### src/rtl/phase_sampler.sv
// -----------------------------------------------------------------------------
// phase_sampler
//
// Run controller and phase readout placed after the recursive coupling matrix.
// A run resets the oscillators, lets them anneal for run_time cycles, then
// measures over a 2^WINDOW_LOG2-cycle window how often each spin disagrees
// with the reference oscillator bot_row[N-1]. Spins that disagree on more
// than half of the window read as anti-phase (1).
//
// Ports:
//   clk        - system clock (single domain)
//   axi_rst    - asynchronous active-high reset
//   start      - single-cycle run request, honoured only when idle
//   run_time   - anneal length in cycles, captured on start (0 acts as 1)
//   busy       - high while a run is in progress
//   done       - one-cycle pulse when spins update
//   ising_rstn - active-low oscillator reset to the matrix
//   bot_row    - asynchronous oscillator outputs (synchronized internally)
//   spins      - latched phase result, 1 = anti-phase to bot_row[N-1]
//   rd_addr    - spin index for readback
//   rd_data    - registered readback word (1-cycle latency)
//
// Build option:
//   PHASE_SAMPLER_RAW_COUNT_EN - when defined, the window counts are latched
//   at the end of each run and returned in rd_data[31:1] beside the spin bit.
// -----------------------------------------------------------------------------
module phase_sampler #(
    parameter int N           = 8,
    parameter int RST_CYCLES  = 16,
    parameter int WINDOW_LOG2 = 8
) (
    input  logic                 clk,
    input  logic                 axi_rst,
    input  logic                 start,
    input  logic [31:0]          run_time,
    output logic                 busy,
    output logic                 done,
    output logic                 ising_rstn,
    input  logic [N-1:0]         bot_row,
    output logic [N-1:0]         spins,
    input  logic [$clog2(N)-1:0] rd_addr,
    output logic [31:0]          rd_data
);

    localparam int              CW        = WINDOW_LOG2 + 1;
    localparam logic [31:0]     RST_LAST  = 32'(RST_CYCLES - 1);
    localparam logic [31:0]     MEAS_LAST = 32'((1 << WINDOW_LOG2) - 1);
    localparam logic [CW-1:0]   HALF      = CW'(1 << (WINDOW_LOG2 - 1));

    localparam logic [2:0] S_IDLE = 3'd0;
    localparam logic [2:0] S_RST  = 3'd1;
    localparam logic [2:0] S_RUN  = 3'd2;
    localparam logic [2:0] S_MEAS = 3'd3;
    localparam logic [2:0] S_DONE = 3'd4;

    logic [2:0]    state;
    logic [31:0]   tmr;
    logic [31:0]   run_len;
    logic [N-1:0]  sync1;
    logic [N-1:0]  s_row;
    logic [CW-1:0] cnt [N];
    logic          run_last;

    assign busy       = (state != S_IDLE);
    assign done       = (state == S_DONE);
    assign ising_rstn = (state != S_RST);
    assign run_last   = (state == S_RUN) && (tmr == run_len - 32'd1);

    // Two-flop synchronizer; the 2-cycle lag is intentionally not compensated.
    always_ff @(posedge clk or posedge axi_rst) begin
        if (axi_rst) begin
            sync1 <= '0;
            s_row <= '0;
        end else begin
            sync1 <= bot_row;
            s_row <= sync1;
        end
    end

    // One shared timer counts RST, RUN and MEAS phases, restarting at each.
    always_ff @(posedge clk or posedge axi_rst) begin
        if (axi_rst) begin
            state   <= S_IDLE;
            tmr     <= '0;
            run_len <= 32'd1;
        end else begin
            case (state)
                S_IDLE: begin
                    if (start) begin
                        run_len <= (run_time == 32'd0) ? 32'd1 : run_time;
                        tmr     <= '0;
                        state   <= S_RST;
                    end
                end
                S_RST: begin
                    if (tmr == RST_LAST) begin
                        tmr   <= '0;
                        state <= S_RUN;
                    end else begin
                        tmr <= tmr + 32'd1;
                    end
                end
                S_RUN: begin
                    if (run_last) begin
                        tmr   <= '0;
                        state <= S_MEAS;
                    end else begin
                        tmr <= tmr + 32'd1;
                    end
                end
                S_MEAS: begin
                    if (tmr == MEAS_LAST) begin
                        tmr   <= '0;
                        state <= S_DONE;
                    end else begin
                        tmr <= tmr + 32'd1;
                    end
                end
                S_DONE:  state <= S_IDLE;
                default: state <= S_IDLE;
            endcase
        end
    end

    // Disagreement counters: cleared on the RUN->MEAS transition, one extra
    // bit so a full window (2^WINDOW_LOG2) fits without wrapping.
    always_ff @(posedge clk or posedge axi_rst) begin
        if (axi_rst) begin
            for (int unsigned i = 0; i < N; i++) cnt[i] <= '0;
        end else if (run_last) begin
            for (int unsigned i = 0; i < N; i++) cnt[i] <= '0;
        end else if (state == S_MEAS) begin
            for (int unsigned i = 0; i < N; i++)
                cnt[i] <= cnt[i] + CW'(s_row[i] ^ s_row[N-1]);
        end
    end

    // Strictly more than half the window is required, so a tie reads as 0.
    always_ff @(posedge clk or posedge axi_rst) begin
        if (axi_rst) begin
            spins <= '0;
        end else if (state == S_DONE) begin
            for (int unsigned i = 0; i < N - 1; i++) spins[i] <= (cnt[i] > HALF);
            spins[N-1] <= 1'b0;
        end
    end

    // rd_addr spans exactly N entries because N is a power of two.
`ifdef PHASE_SAMPLER_RAW_COUNT_EN
    logic [CW-1:0] cnt_lat [N];

    always_ff @(posedge clk or posedge axi_rst) begin
        if (axi_rst) begin
            for (int unsigned i = 0; i < N; i++) cnt_lat[i] <= '0;
        end else if (state == S_DONE) begin
            for (int unsigned i = 0; i < N; i++) cnt_lat[i] <= cnt[i];
        end
    end

    always_ff @(posedge clk or posedge axi_rst) begin
        if (axi_rst) rd_data <= '0;
        else         rd_data <= {31'(cnt_lat[rd_addr]), spins[rd_addr]};
    end
`else
    always_ff @(posedge clk or posedge axi_rst) begin
        if (axi_rst) rd_data <= '0;
        else         rd_data <= {31'b0, spins[rd_addr]};
    end
`endif

endmodule

### config.mk
export PLATFORM = ihp-sg13g2
export DESIGN_NAME = phase_sampler
export DESIGN_NICKNAME = d
export VERILOG_FILES = /design/src/rtl/phase_sampler.sv
export SDC_FILE = /design/constraint.sdc
export NUM_CORES = 1
export LEC_CHECK = 0
export BUFFER_PORTS_ARGS = -buffer_cell sg13g2_buf_2
export CORE_UTILIZATION = 54
export CTS_CLUSTER_SIZE = 6
export DETAILED_ROUTE_END_ITERATION = 8
export PLACE_DENSITY = 0.79
export SLEW_MARGIN = 20
export SYNTH_ARGS = -nofsm -noshare
export SYNTH_HDL_FRONTEND = slang
export SYNTH_SLANG_ARGS = --single-unit
### constraint.sdc
create_clock -name clk -period 4.1 [get_ports clk]
set_input_delay 0.41 -clock clk [delete_from_list [all_inputs] [get_ports clk]]
set_output_delay 0.41 -clock clk [all_outputs]
set_load 0.01 [all_outputs]
==> run summary, run 1 <==
Crit-path slowest cell: and4_1
First-pass DRT Iterations: 4
Required @ worst endpoint: 4.34 ns
total setup buffers inserted after CTS: 0
Max Root-Sink Buffers: 3
CP endpoint kind: flip-flop
Synth Warn #: 1
pre-CTS WS: 1.47 ns
Placement Cell Area: 15600 sq um
Metal3 wire len: 10000 microns
critical path type: flip-flop to flip-flop
layout cell share with drive strength beyond 1: 0.185
commonest cells after routing, fill and taps aside: dfrbpq_1, xnor2_1, xor2_1, nor2_2, nor3_1
WHS Path Cells: 1
most common cell after layout, fill and taps aside: dfrbpq_1
Post-Syn Instances: 867
status: finished with violations
area delta synth->final: 9.62%
max incr delay on CP: 0.29 ns
Post-Syn Area per Cell: 18.0 sq um
cell row count: 44
Cells after DPL: 912
DR WL/cell: 25.7 microns
RePlAce Congestion: 0.538
post-synth cell types: 38
Sequential cell area: 7540 sq um
GRT overflow: 0
CTS Root Cell: buf_8
Setup-failing EPs final: 0
hpwl dp: 19100 microns
design area: 17100 sq um
DRC violations left: 0
H-tree lvl count: 5
Worst-Skew Late Latency: 0.37 ns
Layout fillers: 1360
hold_sp: bot_row[6]
pin count of the biggest net entering global routing: 17
port bufs: 56
r2r endpoint: cnt[44]
number of diodes: 0
pins over their fanout limit: 1
crit-path max FO: 8
post-DR vias/cell: 6.20
CTS tree: done
Die Width: 205 microns
worst path buffer plus inverter count: 4
sequential area share after synthesis: 0.483
first-pass GRT wire length: 39800 microns
Post-CTS Resized: 0
CP Cell Sequence: nor2_2 > nand3_1 > buf_1 > or3_2 > xnor2_1 > or4_2 > nor4_2 > and4_1 > buf_1 > buf_1 > buf_1 > nor2_2
final clock skew: 0.00732 ns
Tapcells: 0
max cap viols: 0
final setup margin: 1.44 ns
core region area: 28200 sq um
Reg2Reg Depth: 12
hold crit path type: input pin to flip-flop
Final Non-Filler Cells: 967
clk sinks: 154
Final Hold Fails: 0
leak pwr: 814 nW
Max Slew Vio Count: 0
Multi-input gate area: 6840 sq um
wire length on Metal2: 14200 microns
Worst Setup Start Kind: flip-flop
vias in the first global route: 6217
chip height: 205 microns
Tightest Pin Transition: 0.600 ns
Cell Area, Synth: 15600 sq um
GRT Util Overall: 0.0800
reg2reg start: run_len[1]
post-route ant nets: 0
minimum clock period: 2.66 ns
worst hold slack: 0.133 ns
Iter 0 DRT Violations: 354
Fmax: 377 MHz
Initial Utilization: 0.555
reg-to-reg slack, setup: 1.44 ns
most used cell, CP: buf_1
Nets: 1009
initial antenna violation count: 0
Synth Register Bits: 154
Top delay family on crit path: simple AND/OR/NAND/NOR gates
Reg clk slew, reported paths: 0.02 ns
Pwr per Cell Area: 318 nW/um^2
worst vdd ir: 3.65 mV
setup TNS: 0 ns
failing checks: max-fanout violations
Ports: 89
hold buffers post-CTS: 0
unrepaired setup endpoints after global routing: false
slew margin rel.: 0.761
final WL: 24800 microns
WP data arrival: 2.89 ns
DR vias: 5991
Metal4 routed WL: 594 microns
Final period util: 0.648
Num CTS Buffers: 49
die area: 42100 sq um
worst hold endpoint: sync1[6]
==> routing by layer <==
metal,up-vias,global-route usage,part of all wire
Metal5,-,0,0.00077
Metal4,2,0.000846,0.024
Metal3,113,0.118,0.40
Metal2,2705,0.211,0.57
Metal1,3171,-,-
==> how the worst max path moves through the flow <==
| stage | startpoint | end | slack, ns | cells past startpoint |
|---|---|---|---|---|
| floorplan | axi_rst | cnt[10] | 0.86 | 1 |
| global placement | run_len[19] | cnt[40] | 1.50 | 11 |
| detailed placement | run_len[19] | cnt[44] | 1.47 | 10 |
| CTS | run_len[19] | cnt[44] | 1.41 | 10 |
| global route | run_len[19] | cnt[44] | 1.19 | 10 |
| finish | run_len[1] | cnt[44] | 1.44 | 12 |
==> stage by stage <==
step	total power, mW	util
6_report	5.45	0.608
5_1_grt	5.69	0.608
2_1_floorplan	3.61	-
3_3_place_gp	3.77	0.554
3_5_place_dp	3.80	0.554
4_1_cts	5.47	0.608
==> where the power goes <==
group	switching, mW	total (mW)	internal [mW]
combinational	0.480	0.986	0.505
clock	0.499	1.66	1.16
sequential	0.269	2.81	2.54
==> kinds of logic (layout without fill, tap and decap cells) <==
logic type / Yosys count / count (layout) / share of synthesized area
simple gates: 377 / 377 / 0.234
buf+inv: 112 / 181 / 0.0795
mux: 38 / 38 / 0.0456
flops: 154 / 154 / 0.483
other cells: 1 / 32 / 0.000464
compound gates: 42 / 42 / 0.0251
xor+xnor: 143 / 143 / 0.133
==> cells in the mapped netlist (all sizes together) <==
library cell | n | area, sq um
nand2b | 5 | 45.4
nor4 | 36 | 414
nand3 | 26 | 236
and4 | 6 | 87.1
and2 | 12 | 109
tielo | 1 | 7.26
o21ai | 13 | 118
a221oi | 1 | 14.5
nand3b | 5 | 63.5
nor2b | 9 | 81.6
nand2 | 55 | 399
xnor2 | 79 | 1150
buf | 95 | 1150
nor3 | 60 | 566
dfrbpq | 154 | 7540
mux2 | 37 | 675
nor2 | 107 | 1000
or4 | 4 | 59.9
nand4 | 23 | 250
or2 | 9 | 83.5
xor2 | 64 | 929
mux4 | 1 | 38.1
and3 | 15 | 191
inv | 17 | 92.5
a22oi | 3 | 32.5
a21oi | 25 | 227
or3 | 5 | 68.9
==> layout make-up <==
type	count	area share
timing repair buffer	109	0.0521
clock inverter	6	0.00191
tie	32	0.0136
multi-input combinational	600	0.399
clock buffer	49	0.0878
inverter	17	0.00540
sequential	154	0.440
==> flip-flops by register name, summed over array words and instances, names as in the netlist <==
signal   cells
tmr         32
rd_data      1
sync1        8
spins        7
s_row        8
state        3
cnt         63
run_len     32
(Power assumes the default switching activity.)
==> run 2: changes to the inputs <==
ABC_AREA = 1   (was unset)
PLACE_DENSITY = 0.82   (was 0.79)
clock period = 2.4 ns   (was 4.1 ns; I/O delays follow)
==> run 2 against run 1 <==
The run ends with max-fanout violations, negative setup slack unresolved. Count of clock-buffer cells in the layout unchanged. Synthesized area decreased by 2.0%. Design area increased by 10%. Largest power group unchanged. Critical path type unchanged.
==> run summary, run 2 <==
status: finished with violations
failing checks: max-fanout violations, negative setup slack
ys flop type: dfrbpq_1
Sequential cell area: 7550 sq um (about the same)
Simple-Gate Fraction of Synth Area: 0.317 (+0.0836)
CTS Root Cell: buf_8
Post-Syn Area per Cell: 15.4 sq um (-14%)
Multi-input gate area: 6450 sq um (-5.7%)
Pwr per Cell Area: 495 nW/um^2 (+55%)
chip height: 203 microns (-0.82%)
vias in the first global route: 7261 (+17%)
Nets: 1280 (+27%)
pin count of the biggest net entering global routing: 17 (unchanged)
layout cell share with drive strength beyond 1: 0.205 (+0.0201)
GRT overflow: 0 (unchanged)
Tapcells: 0 (unchanged)
critical path type: flip-flop to flip-flop
Reg clk slew, reported paths: 0.03 ns (about the same)
Post-synth top cells: nand2_1, dfrbpq_1, inv_1
first-pass GRT wire length: 46500 microns (+17%)
worst hold slack: 0.0415 ns (-0.0918 ns)
Setup-failing EPs final: 98 (+98)
max reg flops: 63 (unchanged)
Worst Setup Start Kind: flip-flop
max incr delay on CP: 0.20 ns (-0.09 ns)
hold crit path type: input pin to flip-flop
post-synth top area cell: dfrbpq_1
Reg2Reg Depth: 27 (+15)
Tightest Pin Transition: 0.404 ns (-0.196 ns)
crit-path max FO: 8 (unchanged)
Crit-path slowest cell: dfrbpq_2
port bufs: 56 (unchanged)
area delta synth->final: 23.0%
commonest cells after routing, fill and taps aside: nand2_1, dfrbpq_1, inv_1, buf_1, nor2_1
Cell Area, Synth: 15300 sq um (-2.0%)
RePlAce Congestion: 0.508 (-5.7%)
worst vdd ir: 6.45 mV (+77%)
final WL: 32400 microns (+31%)
most common cell after layout, fill and taps aside: nand2_1
WHS Path Cells: 3 (+2)
top post-synthesis cells by area: dfrbpq_1, nand2_1, nor3_2, nor2_1, inv_1
Final Hold Fails: 0 (unchanged)
Synth Warn #: 1 (unchanged)
pins over their fanout limit: 1 (unchanged)
post-synth cell types: 28 (-26%)
post-DR vias/cell: 6.31 (+1.8%)
leak pwr: 730 nW (-10%)
slew margin rel.: 0.839 (+0.0780)
H-tree lvl count: 5 (unchanged)
hpwl dp: 19800 microns (+4.0%)
die area: 41400 sq um (-1.6%)
most frequent cell after synthesis: nand2_1
Initial Utilization: 0.548 (-0.00628)
final setup margin: -0.526 ns (-1.97 ns)
Fmax: 342 MHz (-9.2%)
wire length on Metal2: 17800 microns (+26%)
Synth Register Bits: 154 (unchanged)
Final period util: 1.22 (+0.571)
number of diodes: 0 (unchanged)
post-synthesis mux area share: 0.00355 (-0.0421)
CTS tree: done
post-route ant nets: 0 (unchanged)
setup TNS: -44.96 ns (-44.96 ns)
Die Width: 203 microns (-0.82%)
Ports: 89 (unchanged)
xor-xnor portion of the synthesized cell area: 0.0474 (-0.0854)
max cap viols: 0 (unchanged)
Post-Syn Instances: 994 (+15%)
Layout Utilization: 0.675 (+0.0666)
Regs by FF count: cnt (63), run_len (32), tmr (32)
main combinational cell family by area after synthesis: simple AND/OR/NAND/NOR gates
Max Slew Vio Count: 0 (unchanged)
Layout fillers: 1196 (-12%)
DR WL/cell: 26.2 microns (+2.0%)
Worst-Skew Late Latency: 0.38 ns (about the same)
DR vias: 7810 (+30%)
total power: 9.33 mW (+71%)
Top reg by flops: cnt
DRC violations left: 0 (unchanged)
unrepaired setup endpoints after global routing: true
Num CTS Buffers: 49 (unchanged)
Max Root-Sink Buffers: 3 (unchanged)
cell row count: 44 (unchanged)
final clock skew: 0.0145 ns (+0.00719 ns)
core region area: 27900 sq um (-0.85%)
sequential area share after synthesis: 0.492 (+0.00971)
Required @ worst endpoint: 2.63 ns (-1.71 ns)
CP endpoint kind: flip-flop
Metal3 wire len: 12300 microns (+22%)
WP data arrival: 3.15 ns (+0.26 ns)
clk sinks: 154 (unchanged)
minimum clock period: 2.93 ns (+0.271 ns)
top-area cell type share of the netlist area: 0.492 (+0.00971)
GRT Util Overall: 0.0950 (+0.0149)
Compound-Gate Fraction of Synth Area: 0.0399 (+0.0148)
Iter 0 DRT Violations: 490 (+38%)
Metal4 routed WL: 2210 microns (+270%)
pre-CTS WS: -0.491 ns (-1.96 ns)
most used cell, CP: nor3_2
initial antenna violation count: 0 (unchanged)
First-pass DRT Iterations: 5 (+1)
[run 2: cell types whose count changed after synthesis, sizes merged, moves of 36 or more]
cell	previous run	this run
nand2	55	169
nor3	60	116
xnor2	79	43
buf	95	58
inv	17	139
xor2	64	7
[run 2: worst max-delay path, delay by kind of cell (launching register included)]
family	cells	cell delay, ns
buffers and inverters	8	0.72
flip-flops	1	0.20
AND/OR/NAND/NOR	19	1.87
[run 2: area by class of cell]
type                       count  area share
clock inverter                 6     0.00173
tie                           32      0.0123
inverter                     139      0.0406
timing repair buffer         216       0.123
sequential                   154       0.401
clock buffer                  49      0.0798
multi-input combinational    642       0.342
[run 2: path summary, 6_finish.rpt]
kind,endpoint,start,slack [ns]
worst max-delay path,cnt[15],run_len[0],-0.53
worst min-delay path,run_len[7],run_time[7],0.04
worst max register to register,cnt[15],run_len[0],-0.53
worst min register to register,s_row[6],sync1[6],0.19
max in group asynchronous,cnt[61],axi_rst,1.51
min in group asynchronous,tmr[1],axi_rst,0.35
[run 2: kinds of logic (layout without fill, tap and decap cells)]
kind of cell              count (synthesis)  in the layout
AOI/OAI and AO/OA                        67             67
xor gates and xnor gates                 50             50
buffers and inverters                   197            410
DFF                                     154            154
muxes                                     3              3
other                                     1             32
and+or+nand+nor                         522            522
[run 2: power breakdown]
part	internal [mW]	switching (mW)
combinational	0.764	1.08
clock	1.98	0.899
sequential	4.28	0.316
total	7.03	2.30
[run 2: what timing repair did]
action / in CTS / in global routing
setup endpoints to repair: 98 / 98
hold buffers: 8 / 0
endpoints found under the hold margin: 8 / 0
pin swaps: 2 / 5
gates cloned: 0 / 0
setup buffers: 10 / 5
gates resized for setup: 31 / 38
[run 2: through the flow]
stage | area, sq um | instances
after detailed placement | 16400 | 1160
after global routing | 18800 | 1238
after CTS | 18400 | 1233
final | 18800 | 1238
after global placement | 16400 | 1160
after floorplan | 15600 | 1025
[run 2: layer usage]
metal   global-route usage  up-vias  share of wire
Metal1                   -     3786              -
Metal2               0.264     3628           0.55
Metal3               0.130      383           0.38
Metal4             0.00140       13          0.068
Metal5                   0        -         0.0039
==> run 3: changes to the inputs <==
CORE_UTILIZATION = 40   (was 54)
PLACE_DENSITY = 0.64   (was 0.82)
==> run 3 against run 2 <==
The flow still finishes with violations (max-fanout violations, negative setup slack). Register-to-register slack gained 0.08 ns. Routed wire length shrank 17%. Total power fell by 0.89%. Highest routed layer is now Metal4. Final cell count increased by 1.4%. Largest cell class unchanged. Clock power is essentially flat. Die area up 29%. First-iteration DRC count fell by 37%. Sequential share of layout area is 0.98 points lower. Combinational power hardly changed. Sequential power decreased by 0.9%. Largest power group unchanged. Critical path depth fell by 1. Flip-flop and latch count did not move.
==> run summary, run 3 (synthesis gave the netlist of run 2 again) <==
DR vias: 6810 (-13%)
Reg clk slew, reported paths: 0.03 ns (about the same)
worst vdd ir: 11.4 mV (+77%)
switching power share of the total: 0.234 (-0.0131)
GR peak layer: Metal2
failing checks: max-fanout violations, negative setup slack
Required @ worst endpoint: 2.66 ns (+0.03 ns)
Comb power frac: 0.196 (-0.002)
GRT Metal4 Usage: 0 (-0.00140)
pre-CTS WS: -0.534 ns (-0.0428 ns)
Worst Setup Start Kind: flip-flop
leak pwr: 1280 nW (+75%)
GRT Util Overall: 0.0669 (-0.0281)
Final Hold Fails: 0 (unchanged)
CTS tree: done
WP data arrival: 3.11 ns (-0.04 ns)
final setup margin: -0.450 ns (+0.0752 ns)
pin count of the biggest net entering global routing: 17 (unchanged)
GRT overflow: 0 (unchanged)
CP endpoint kind: flip-flop
Regs by FF count: cnt (63), run_len (32), tmr (32)
reg2reg start: run_len[0]
clock power share: 0.311 (+0.002)
number of diodes: 0 (unchanged)
post-DR vias/cell: 5.43 (-14%)
most common cell after layout, fill and taps aside: nand2_1
Flop pwr share: 0.493 (about the same)
Num CTS Buffers: 49 (unchanged)
reg-to-reg slack, setup: -0.45 ns (+0.08 ns)
CTS Root Cell: buf_8
Top reg by flops: cnt
Iter 0 DRT Violations: 308 (-37%)
Crit-path slowest cell: dfrbpq_2
Metal3 Usage GRT: 0.105 (-0.0251)
commonest cells after routing, fill and taps aside: nand2_1, dfrbpq_1, inv_1, buf_1, nor2_1
final clock skew: 0.0288 ns (+0.0143 ns)
final WL: 27000 microns (-17%)
worst hold slack: 0.0428 ns (+0.00134 ns)
Final period util: 1.19 (-0.0313)
DR WL/cell: 21.5 microns (-18%)
core region area: 37700 sq um (+35%)
Crit. Startpoint: run_len[0]
cell row count: 51 (+16%)
Fmax: 351 MHz (+2.6%)
P_sw: 2.16 mW (-6.2%)
Pwr per Cell Area: 478 nW/um^2 (-3.3%)
vias in the first global route: 7230 (-0.43%)
worst path buffer plus inverter count: 7 (-1)
First-pass DRT Iterations: 4 (-1)
H-tree lvl count: 5 (unchanged)
Initial Utilization: 0.407 (-0.142)
minimum clock period: 2.85 ns (-0.0752 ns)
unrepaired setup endpoints after global routing: true
critical path type: flip-flop to flip-flop
status: finished with violations
Max Slew Vio Count: 0 (unchanged)
Die Width: 231 microns (+13%)
Worst-Skew Late Latency: 0.38 ns (about the same)
Setup-failing EPs final: 98 (unchanged)
clk sinks: 154 (unchanged)
slew margin rel.: 0.871 (+0.0318)
most used cell, CP: nor3_2
grt Metal2 use: 0.169 (-0.0950)
die area: 53200 sq um (+29%)
DRC violations left: 0 (unchanged)
pins over their fanout limit: 1 (unchanged)
max cap viols: 0 (unchanged)
Nets: 1297 (+1.3%)
Tapcells: 0 (unchanged)
hold_sp: run_time[22]
area delta synth->final: 26.1%
post-route ant nets: 0 (unchanged)
Tightest Pin Transition: 0.324 ns (-0.0798 ns)
chip height: 231 microns (+13%)
layout cell share with drive strength beyond 1: 0.216 (+0.0108)
max incr delay on CP: 0.19 ns (about the same)
initial antenna violation count: 0 (unchanged)
Ports: 89 (unchanged)
setup TNS: -37.85 ns (+7.11 ns)
RePlAce Congestion: 0.502 (-1.2%)
hpwl dp: 19800 microns (-0.14%)
max reg flops: 63 (unchanged)
hold crit path type: input pin to flip-flop
port bufs: 56 (unchanged)
Top delay family on crit path: simple AND/OR/NAND/NOR gates
first-pass GRT wire length: 43500 microns (-6.5%)
Cell Int Power: 7.08 mW (+0.82%)
crit-path max FO: 8 (unchanged)
Max Root-Sink Buffers: 3 (unchanged)
==> run 3: timing repair <==
action | in CTS | in global routing
pin swaps | 1 | 8
hold buffers | 8 | 0
endpoints found under the hold margin | 8 | 0
gates resized for setup | 39 | 56
endpoints found under the setup margin | 98 | 98
setup buffers | 11 | 15
==> run 3: power groups by stage <==
stage	combinational, mW	clock (mW)	sequential, mW
after floorplan	1.14	0	4.54
after global placement	1.65	0	4.57
after detailed placement	1.68	0	4.58
after CTS	1.73	2.88	4.56
after global routing	2.05	3.02	4.62
final	1.82	2.87	4.56
==> run 3: worst paths after layout <==
| check | cells past startpoint | end |
|---|---|---|
| worst max-delay path | 26 | cnt[52] |
| worst min-delay path | 3 | run_len[22] |
| worst max register to register | 26 | cnt[52] |
| worst min register to register | 0 | s_row[4] |
| max in group asynchronous | 5 | tmr[8] |
| min in group asynchronous | 2 | run_len[30] |
==> run 3: area by class of cell <==
cell class,count,area [sq um]
sequential,154,7550
fill,2143,18300
multi-input combinational,642,6480
inverter,139,766
timing repair buffer,233,2750
clock inverter,6,32.7
clock buffer,49,1500
tie,32,232
==> run 3: per-layer routing <==
| layer | wire length, microns | up-vias |
|---|---|---|
| Metal2 | 15400 | 2955 |
| Metal1 | - | 3811 |
| Metal5 | 0 | - |
| Metal4 | 233 | 0 |
| Metal3 | 11400 | 44 |
==> run 3: through the flow <==
step / total power, mW / util / std cells / area, sq um
after floorplan: 5.68 / - / 1025 / 15600
after global placement: 6.22 / 0.438 / 1170 / 16500
after detailed placement: 6.26 / 0.438 / 1170 / 16500
after CTS: 9.18 / 0.495 / 1242 / 18700
after global routing: 9.69 / 0.513 / 1255 / 19300
final: 9.24 / 0.513 / 1255 / 19300
==> run 3: worst reg2reg max path: stages, from the launching register on <==
cell and delay, ns:
dfrbpq_2 0.19, buf_8 0.07, nand2_2 0.05, nor3_2 0.09
nand4_1 0.16, nor3_2 0.12, nand4_1 0.16, nor3_2 0.12
nand4_1 0.17, nor3_2 0.11, nand3_1 0.12, nor3_2 0.11
nand3_1 0.09, buf_4 0.10, buf_1 0.06, nand3_1 0.04
nand2_1 0.07, nor3_2 0.09, nand3_1 0.10, nor3_2 0.11
nand2b_2 0.07, nor2_2 0.14, buf_8 0.13, buf_16 0.08
buf_8 0.08, buf_16 0.07, nor3_2 0.03
